**src/rtl/sample_dispatcher_pkg.sv**
```systemverilog
// Shared defaults, assembler state encoding and byte-joining helper for the
// sample dispatcher.
package sample_dispatcher_pkg;

    localparam int NUM_UNITS_DEF      = 4;
    localparam int DATA_WIDTH_DEF     = 16;
    localparam int TIMEOUT_CYCLES_DEF = 255;
    localparam int BYTE_W             = 8;

    typedef enum logic [0:0] {
        ASM_IDLE     = 1'b0,
        ASM_WAIT_LSB = 1'b1
    } asm_state_e;

    // Samples arrive MSB first; the second byte lands in the low half.
    function automatic logic [2*BYTE_W-1:0] sample_join(
        input logic [BYTE_W-1:0] msb,
        input logic [BYTE_W-1:0] lsb
    );
        sample_join = {msb, lsb};
    endfunction

endpackage

```
**src/rtl/sample_dispatcher_byte_assembler.sv**
```systemverilog
// Byte assembler: rising-edge byte detection, MSB/LSB pairing FSM and the
// LSB timeout that discards an orphaned MSB.
module byte_assembler
    import sample_dispatcher_pkg::*;
#(
    parameter int DATA_WIDTH     = DATA_WIDTH_DEF,
    parameter int TIMEOUT_CYCLES = TIMEOUT_CYCLES_DEF
) (
    input  logic                  clk,
    input  logic                  rst_n,
    input  logic                  flush,
    input  logic                  byte_valid,
    input  logic [BYTE_W-1:0]     byte_in,
    output logic                  sample_done,
    output logic [DATA_WIDTH-1:0] sample_data,
    output logic                  frame_err
);

    localparam int CNT_W = $clog2(TIMEOUT_CYCLES + 1);
    localparam logic [CNT_W-1:0] CNT_LAST = CNT_W'(TIMEOUT_CYCLES - 1);

    asm_state_e          state_r;
    logic                bv_q_r;
    logic                armed_r;
    logic [CNT_W-1:0]    cnt_r;
    logic [BYTE_W-1:0]   msb_r;
    logic                frame_err_r;
    logic                edge_s;

    // armed_r masks the first edge after reset so a level already high at
    // release is only counted once it falls and rises again.
    assign edge_s      = byte_valid & ~bv_q_r & armed_r;
    assign sample_done = edge_s & (state_r == ASM_WAIT_LSB) & ~flush;
    assign sample_data = DATA_WIDTH'(sample_join(msb_r, byte_in));
    assign frame_err   = frame_err_r;

    // Edge history, pairing FSM and timeout counter.
    always_ff @(posedge clk or negedge rst_n) begin
        if (!rst_n) begin
            state_r     <= ASM_IDLE;
            bv_q_r      <= 1'b0;
            armed_r     <= 1'b0;
            cnt_r       <= {CNT_W{1'b0}};
            msb_r       <= {BYTE_W{1'b0}};
            frame_err_r <= 1'b0;
        end else begin
            bv_q_r      <= byte_valid;
            armed_r     <= 1'b1;
            frame_err_r <= 1'b0;
            if (flush) begin
                state_r <= ASM_IDLE;
                cnt_r   <= {CNT_W{1'b0}};
            end else begin
                case (state_r)
                    ASM_IDLE: begin
                        if (edge_s) begin
                            msb_r   <= byte_in;
                            cnt_r   <= {CNT_W{1'b0}};
                            state_r <= ASM_WAIT_LSB;
                        end else begin
                            state_r <= ASM_IDLE;
                        end
                    end
                    ASM_WAIT_LSB: begin
                        // A late LSB beats the timeout on the same edge.
                        if (edge_s) begin
                            cnt_r   <= {CNT_W{1'b0}};
                            state_r <= ASM_IDLE;
                        end else if (cnt_r == CNT_LAST) begin
                            cnt_r       <= {CNT_W{1'b0}};
                            frame_err_r <= 1'b1;
                            state_r     <= ASM_IDLE;
                        end else begin
                            cnt_r <= cnt_r + CNT_W'(1);
                        end
                    end
                    default: begin
                        cnt_r   <= {CNT_W{1'b0}};
                        state_r <= ASM_IDLE;
                    end
                endcase
            end
        end
    end

endmodule

```
**src/rtl/sample_dispatcher.sv**
```systemverilog
// Sample dispatcher: assembles byte pairs into samples and hands each one to
// the next processing unit in round-robin order with a valid/ready handshake.
module sample_dispatcher
    import sample_dispatcher_pkg::*;
#(
    parameter int NUM_UNITS      = NUM_UNITS_DEF,
    parameter int DATA_WIDTH     = DATA_WIDTH_DEF,
    parameter int TIMEOUT_CYCLES = TIMEOUT_CYCLES_DEF,
    localparam int PTR_W         = $clog2(NUM_UNITS)
) (
    input  logic                  clk,
    input  logic                  rst_n,
    input  logic                  byte_valid,
    input  logic [BYTE_W-1:0]     byte_in,
    input  logic                  flush,
    input  logic [NUM_UNITS-1:0]  unit_ready,
    output logic [NUM_UNITS-1:0]  unit_valid,
    output logic [DATA_WIDTH-1:0] unit_data,
    output logic [PTR_W-1:0]      ch_ptr,
    output logic                  overflow,
    output logic                  frame_err
);

    logic                  sample_done_s;
    logic [DATA_WIDTH-1:0] sample_data_s;

    logic                  pending_r;
    logic [PTR_W-1:0]      ptr_r;
    logic [NUM_UNITS-1:0]  valid_r;
    logic [DATA_WIDTH-1:0] data_r;
    logic                  overflow_r;

    logic                  xfer_s;
    logic                  pend_nxt_s;
    logic [PTR_W-1:0]      ptr_nxt_s;
    logic [NUM_UNITS-1:0]  valid_nxt_s;
    logic [DATA_WIDTH-1:0] data_nxt_s;
    logic                  ovf_nxt_s;

    byte_assembler #(
        .DATA_WIDTH     (DATA_WIDTH),
        .TIMEOUT_CYCLES (TIMEOUT_CYCLES)
    ) u_asm (
        .clk         (clk),
        .rst_n       (rst_n),
        .flush       (flush),
        .byte_valid  (byte_valid),
        .byte_in     (byte_in),
        .sample_done (sample_done_s),
        .sample_data (sample_data_s),
        .frame_err   (frame_err)
    );

    // Next handshake state: a transfer frees the slot before a completing
    // sample is considered, so both may happen on one edge; flush wins.
    always_comb begin
        xfer_s      = pending_r & unit_ready[ptr_r];
        pend_nxt_s  = pending_r;
        ptr_nxt_s   = ptr_r;
        data_nxt_s  = data_r;
        ovf_nxt_s   = overflow_r;
        valid_nxt_s = {NUM_UNITS{1'b0}};
        if (xfer_s) begin
            pend_nxt_s = 1'b0;
            ptr_nxt_s  = ptr_r + PTR_W'(1);
        end else begin
            pend_nxt_s = pending_r;
        end
        if (sample_done_s) begin
            if (pend_nxt_s) begin
                ovf_nxt_s = 1'b1;
            end else begin
                pend_nxt_s = 1'b1;
                data_nxt_s = sample_data_s;
            end
        end else begin
            ovf_nxt_s = overflow_r | 1'b0;
        end
        if (flush) begin
            pend_nxt_s = 1'b0;
            ptr_nxt_s  = {PTR_W{1'b0}};
        end else begin
            ptr_nxt_s = ptr_nxt_s;
        end
        for (int i = 0; i < NUM_UNITS; i++) begin
            valid_nxt_s[i] = pend_nxt_s & (ptr_nxt_s == PTR_W'(i));
        end
    end

    // Handshake and pointer registers; overflow only clears on reset.
    always_ff @(posedge clk or negedge rst_n) begin
        if (!rst_n) begin
            pending_r  <= 1'b0;
            ptr_r      <= {PTR_W{1'b0}};
            valid_r    <= {NUM_UNITS{1'b0}};
            data_r     <= {DATA_WIDTH{1'b0}};
            overflow_r <= 1'b0;
        end else begin
            pending_r  <= pend_nxt_s;
            ptr_r      <= ptr_nxt_s;
            valid_r    <= valid_nxt_s;
            data_r     <= data_nxt_s;
            overflow_r <= ovf_nxt_s;
        end
    end

    assign unit_valid = valid_r;
    assign unit_data  = data_r;
    assign ch_ptr     = ptr_r;
    assign overflow   = overflow_r;

endmodule

```
**config.mk**
```make
export PLATFORM = ihp-sg13g2
export DESIGN_NAME = sample_dispatcher
export DESIGN_NICKNAME = d
export VERILOG_FILES = /design/src/rtl/sample_dispatcher_pkg.sv /design/src/rtl/sample_dispatcher_byte_assembler.sv /design/src/rtl/sample_dispatcher.sv
export SDC_FILE = /design/constraint.sdc
export NUM_CORES = 1
export LEC_CHECK = 0
export BUFFER_PORTS_ARGS = -buffer_cell sg13g2_buf_2
export CORE_MARGIN = 20
export CORE_UTILIZATION = 38
export CTS_BUF_LIST = sg13g2_buf_8
export DETAILED_ROUTE_END_ITERATION = 8
export HOLD_SLACK_MARGIN = 0.05
export PLACE_DENSITY = 0.55
export SLEW_MARGIN = 0
export SYNTH_ARGS = -nofsm -noshare
export SYNTH_HDL_FRONTEND = slang
export SYNTH_SLANG_ARGS = --single-unit
```
**constraint.sdc**
```tcl
create_clock -name clk -period 1.3 [get_ports clk]
set_input_delay 0.13 -clock clk [delete_from_list [all_inputs] [get_ports clk]]
set_output_delay 0.13 -clock clk [all_outputs]
set_load 0.005 [all_outputs]
```
==> reports/summary.txt, run 1 <==
Status - completed
Clk buf depth - 2
Startpoint Class - flop
CP Buf/Inv Count - 2
Vias - 1,321
Routed len/inst - 27.3 um
Crit path top cell by count - buf_1
Die H - 136 um
F_max - 863 MHz
DRT iter0 DRCs - 65
Reg2reg setup slack - 0.14 ns
Slowest CP cell - nand3b_1
Slew Limit Headroom - 0.897
CP max stage delay - 0.23 ns
Distinct cells, synth - 31
Critical Path End Type - flop
N_diodes - 0
Htree depth - 3
All-Layer GR Usage - 0.0471
Yosys warning count - 1
RSZ-0062 raised after global routing - false
Die W - 136 um
DRC Markers - 0
CP Cell Sequence - nand3b_1 > buf_1 > a21o_1 > buf_1 > or3_1 > a21oi_1
Endpoints failing hold - 0
Place WS - 0.119 ns
Root Driver - buf_8
Vias per cell - 6.03
Routed wire length - 5970 um
Critical Path RT - 1.34 ns
Final RePlAce weighted congestion - 0.470
Worst Tran Pin Value - 0.259 ns
# fillers - 505
Post-Syn Area - 3510 um^2
Max-fanout violation count - 0
#FFs+latches synth - 44
Area growth from synthesis to layout - 18.7%
P_leak - 303 nW
CP max FO - 8
Post-DP HPWL - 4530 um
Tap cells - 0
Syn avg cell area - 22.5 um^2
First-pass GRT wire length - 9200 um
CTS Buf Count - 9
Core area - 8670 um^2
GRT overflow - 0
Final ANT Viol Nets - 0
Finish-stage setup viols - 0
Die area - 18,500 um^2
CP arrival - 1.20 ns
Clk Latency, worst-skew pair - 0.17 ns
Max-slew violations - 0
Initial antenna violation count - 0
Syn nets - 172
CTS Hold Bufs - 1
Setup slack after layout - 0.142 ns
Largest net degree at the start of global routing - 9
HP Class - input port to flop
CTS tree - built
Share of cells above drive strength 1 - 0.288
First-pass detailed-route iteration total - 4
Max_cap viols - 0
Primary FF master, synth - dfrbpq_1
Setup Buffers After CTS - 0
Net count, final - 233
Ports - 40
Crit-path leading delay family - simple AND/OR/NAND/NOR gates
Final worst path period share - 0.891
Number of port buffers - 39
Reg clk slew, reported paths - 0.03 ns
Post-Syn Instances - 156
Clock skew - 0.00161 ns
Clock sinks - 44
Starting Density - 0.405
Cell Rows - 24
Pwr Density - 744 nW/um^2
Register area share after synthesis - 0.615
Setup TNS - 0 ns
Vias in the first global route - 1,423
Crit Path Class - flop to flop
Post-layout min period - 1.16 ns
Max IR drop VDD - 4.27 mV
CTS resizes - 0
==> report_power, final <==
part | switching, mW | internal [mW] | total, mW
clock network | 0.339 | 0.517 | 0.856
logic | 0.0798 | 0.122 | 0.202
registers | 0.0430 | 2.00 | 2.04
==> cells in the mapped netlist, drive strengths merged (2+ instances only) <==
library cell / n / area [um^2]
dfrbpq: 44 / 2160
mux2: 26 / 483
a21oi: 10 / 90.7
o21ai: 10 / 90.7
nand2: 9 / 68.9
inv: 8 / 43.5
or3: 7 / 88.9
buf: 5 / 70.8
nor2: 5 / 36.3
nor2b: 5 / 45.4
nor3: 5 / 59.9
nand3: 3 / 27.2
nand4: 3 / 32.7
a21o: 2 / 25.4
and2: 2 / 18.1
nand2b: 2 / 23.6
nand3b: 2 / 25.4
==> per-layer routing <==
metal	vias up	wire length (um)	share of wire	global-route usage
Metal1	711	-	-	-
Metal2	606	3370	0.56	0.122
Metal3	4	2530	0.42	0.0717
Metal4	0	69	0.012	0.00103
Metal5	-	0	0	0
==> state kept, by name (all words and copies together), names as in the netlist <==
name and cells:
u_asm.bv_q_r 1, pending_r 1, u_asm.cnt_r 8, unit_valid 4, overflow 1, u_asm.state_r 1
u_asm.msb_r 8, u_asm.armed_r 1, ch_ptr 2, u_asm.frame_err 1, unit_data 16
==> per-stage QoR <==
stage | cells | cell area (um^2) | hold WS, ns | util | power, mW
floorplan | 156 | 3510 | 0.162 | - | 2.14
global placement | 205 | 3910 | 0.230 | 0.451 | 2.25
detailed placement | 205 | 3910 | 0.231 | 0.451 | 2.26
CTS | 219 | 4160 | 0.152 | 0.480 | 3.12
global route | 219 | 4160 | 0.149 | 0.480 | 3.20
finish | 219 | 4160 | 0.161 | 0.480 | 3.10
==> path summary, 6_finish.rpt <==
kind / from / to / depth (start not counted)
setup / recovery: u_asm.bv_q_r / u_asm.cnt_r[6] / 6
hold / removal: byte_in[7] / u_asm.msb_r[7] / 2
setup reg to reg: u_asm.bv_q_r / u_asm.cnt_r[6] / 6
hold reg to reg: overflow / overflow / 2
min in group asynchronous: rst_n / u_asm.cnt_r[4] / 1
max in group asynchronous: rst_n / unit_data[9] / 3
==> area by class of cell <==
cell class	instances	area, um^2	share of cell area
Tie cell	1	7.26	0.00174
Inverter	8	43.5	0.0105
Clock buffer	9	212	0.0510
Sequential cell	44	2160	0.518
Timing Repair Buffer	55	492	0.118
Multi-Input combinational cell	98	1230	0.296
Clock inverter	4	21.8	0.00523
==> cells in the final DEF (no fill, tap or decap), drive strengths merged, types with 2 or more instances in the layout <==
| cell type | synthesis | layout |
|---|---|---|
| a21o | 2 | 2 |
| a21oi | 10 | 10 |
| and2 | 2 | 2 |
| buf | 5 | 63 |
| dfrbpq | 44 | 44 |
| inv | 8 | 12 |
| mux2 | 26 | 26 |
| nand2 | 9 | 9 |
| nand2b | 2 | 2 |
| nand3 | 3 | 3 |
| nand3b | 2 | 2 |
| nand4 | 3 | 3 |
| nor2 | 5 | 5 |
| nor2b | 5 | 5 |
| nor3 | 5 | 5 |
| o21ai | 10 | 10 |
| or3 | 7 | 7 |
==> kinds of logic after synthesis <==
group,count (synthesis),share of synthesized area
AND/OR/NAND/NOR,46,0.132
flip-flops,44,0.615
multiplexers,27,0.148
AO/OA/AOI/OAI,24,0.0662
buffers and inverters,13,0.0326
XOR/XNOR,1,0.00414
other,1,0.00207
(Power assumes the default switching activity.)
==> run 2: changes to the inputs <==
CORE_UTILIZATION = 56   (was 38)
PLACE_DENSITY = 0.79   (was 0.55)
==> run 2 against run 1 <==
Net effect: via count increased by 1.7%; routed wire length decreased by 4.1%; sequential share of layout area increased by 0.18 points; register-to-register slack got worse by 0.05 ns; sequential power about the same; largest power group unchanged.
==> reports/summary.txt, run 2 (synthesized netlist as in run 1, its figures left out) <==
Pwr Density - 744 nW/um^2 (about the same)
N_diodes - 0 (unchanged)
Largest net degree at the start of global routing - 9 (unchanged)
DRC Markers - 0 (unchanged)
Top Layer Used - Metal4
Power Internal - 2.64 mW (about the same)
Endpoints failing hold - 0 (unchanged)
First-pass GRT wire length - 9190 um (-0.15%)
GRT overflow - 0 (unchanged)
Largest register FFs - 16 (unchanged)
Cell Count, Final, Fillers Out - 218 (-0.46%)
F_max - 830 MHz (-3.9%)
Final RePlAce weighted congestion - 0.506 (+7.6%)
Core area - 5950 um^2 (-31%)
Final ANT Viol Nets - 0 (unchanged)
Tap cells - 0 (unchanged)
Hold Crit Start - byte_in[6]
Cell Rows - 20 (-17%)
Most common cell after layout, fill and taps aside - dfrbpq_1
Max-slew violations - 0 (unchanged)
Net count, final - 232 (-0.43%)
Finish-stage setup viols - 0 (unchanged)
CP max stage delay - 0.24 ns (about the same)
CP arrival - 1.25 ns (+0.05 ns)
CTS resizes - 0 (unchanged)
Clk buf depth - 2 (unchanged)
Ports - 40 (unchanged)
Sequential cell area - 2160 um^2 (unchanged)
All-Layer GR Usage - 0.0604 (+0.0133)
Multi-input logic area - 1230 um^2 (unchanged)
Commonest cells after routing, fill and taps aside - 44 x dfrbpq_1, 42 x buf_2, 20 x mux2_1, 12 x inv_1, 11 x buf_1
DRT iter0 DRCs - 73 (+12%)
P_leak - 144 nW (-52%)
Crit Path Class - flop to flop
Clk Latency, worst-skew pair - 0.17 ns (about the same)
Reg power frac - 0.661 (+0.002)
Place WS - 0.109 ns (-0.0107 ns)
Post-layout min period - 1.20 ns (+0.0465 ns)
Root Driver - buf_8
Critical Path End Type - flop
Setup slack after layout - 0.0951 ns (-0.0465 ns)
Max-fanout violation count - 0 (unchanged)
CTS Buf Count - 9 (unchanged)
Reg2Reg Launch Point - ch_ptr[0]
WL Metal3 - 2230 um (-12%)
Routed wire length - 5730 um (-4.1%)
Slew Limit Headroom - 0.901 (+0.00459)
Die H - 119 um (-12%)
Die area - 14,200 um^2 (-23%)
Metal4 routed WL - 197 um (+190%)
Worst Tran Pin Value - 0.248 ns (-0.0115 ns)
Setup TNS - 0 ns (unchanged)
Dpl cells - 204 (-0.49%)
Die W - 119 um (-12%)
CTS tree - built
Startpoint Class - flop
Share of cells above drive strength 1 - 0.284 (-0.00327)
Routed len/inst - 26.3 um (-3.7%)
Max IR drop VDD - 5.52 mV (+29%)
Vias - 1,343 (+1.7%)
Switching Share - 0.146 (-0.00278)
Area growth from synthesis to layout - 18.3%
Setup Buffers After CTS - 0 (unchanged)
Clock share of power - 0.274 (-0.002)
CP max FO - 8 (unchanged)
Post-DP HPWL - 4500 um (-0.55%)
P_sw - 0.451 mW (-2.2%)
CP Cell Sequence - mux4_1 > nand2b_2 > nand2_2 > buf_1 > mux2_2
Starting Density - 0.589 (+0.185)
Number of port buffers - 39 (unchanged)
# fillers - 251 (-50%)
Final worst path period share - 0.927 (+0.0358)
Vias in the first global route - 1,381 (-3.0%)
Initial antenna violation count - 0 (unchanged)
HP Class - input port to flop
Reg clk slew, reported paths - 0.03 ns (about the same)
Htree depth - 3 (unchanged)
Status - completed
Metal2 Wirelength - 3300 um (-2.1%)
Vias per cell - 6.16 (+2.1%)
Crit path from - ch_ptr[0]
RSZ-0062 raised after global routing - false
Max_cap viols - 0 (unchanged)
Slowest CP cell - mux4_1
Clock skew - 0.00494 ns (+0.00333 ns)
Critical Path RT - 1.35 ns (about the same)
First-pass detailed-route iteration total - 4 (unchanged)
Clock sinks - 44 (unchanged)
Combinational Power Share - 0.065 (about the same)
## run 2: repair_timing
action                                 4_1_cts  5_1_grt
setup endpoints to repair                    0        0
hold buffers                                 1        0
endpoints found under the hold margin        1        0
## run 2: area by class of cell
| cell class | count | share of cell area |
|---|---|---|
| tie | 1 | 0.00175 |
| clock inverter | 4 | 0.00525 |
| inverter | 8 | 0.0105 |
| timing repair buffer | 54 | 0.115 |
| sequential | 44 | 0.520 |
| multi-input combinational | 98 | 0.297 |
| clock buffer | 9 | 0.0512 |
## run 2: worst max-delay path, delay by kind of cell (launching register included)
kind | cells | cell delay (ns)
DFF | 1 | 0.20
buffers and inverters | 1 | 0.22
muxes | 2 | 0.47
and+or+nand+nor | 2 | 0.20
## run 2: path summary, 6_finish.rpt
check | end | slack, ns | depth (start not counted)
setup / recovery | unit_data[2] | 0.1 | 5
hold / removal | u_asm.msb_r[6] | 0.16 | 2
setup reg to reg | unit_data[2] | 0.1 | 5
hold reg to reg | overflow | 0.29 | 2
max in group asynchronous | u_asm.cnt_r[2] | 0.69 | 3
min in group asynchronous | unit_data[7] | 0.17 | 1
## run 2: power by group through the flow
stage	Clock [mW]	Sequential [mW]	Combinational, mW
5_1_grt	0.916	2.05	0.220
2_1_floorplan	0	2.05	0.0923
3_3_place_gp	0	2.05	0.195
4_1_cts	0.867	2.04	0.205
3_5_place_dp	0	2.06	0.201
6_report	0.846	2.04	0.200
## run 2: stage by stage
stage                     hold slack (ns)  total power, mW  area, um^2  utilization
final                               0.162             3.09        4150        0.697
after global routing                0.138             3.19        4150        0.697
after CTS                           0.154             3.12        4150        0.697
after detailed placement            0.229             2.26        3900        0.655
after global placement              0.229             2.25        3900        0.655
after floorplan                     0.162             2.14        3510            -
## run 2: routing by layer
layer | vias up | track usage
Metal1 | 705 | -
Metal2 | 591 | 0.172
Metal4 | 0 | 0
Metal5 | - | 0
Metal3 | 47 | 0.0818
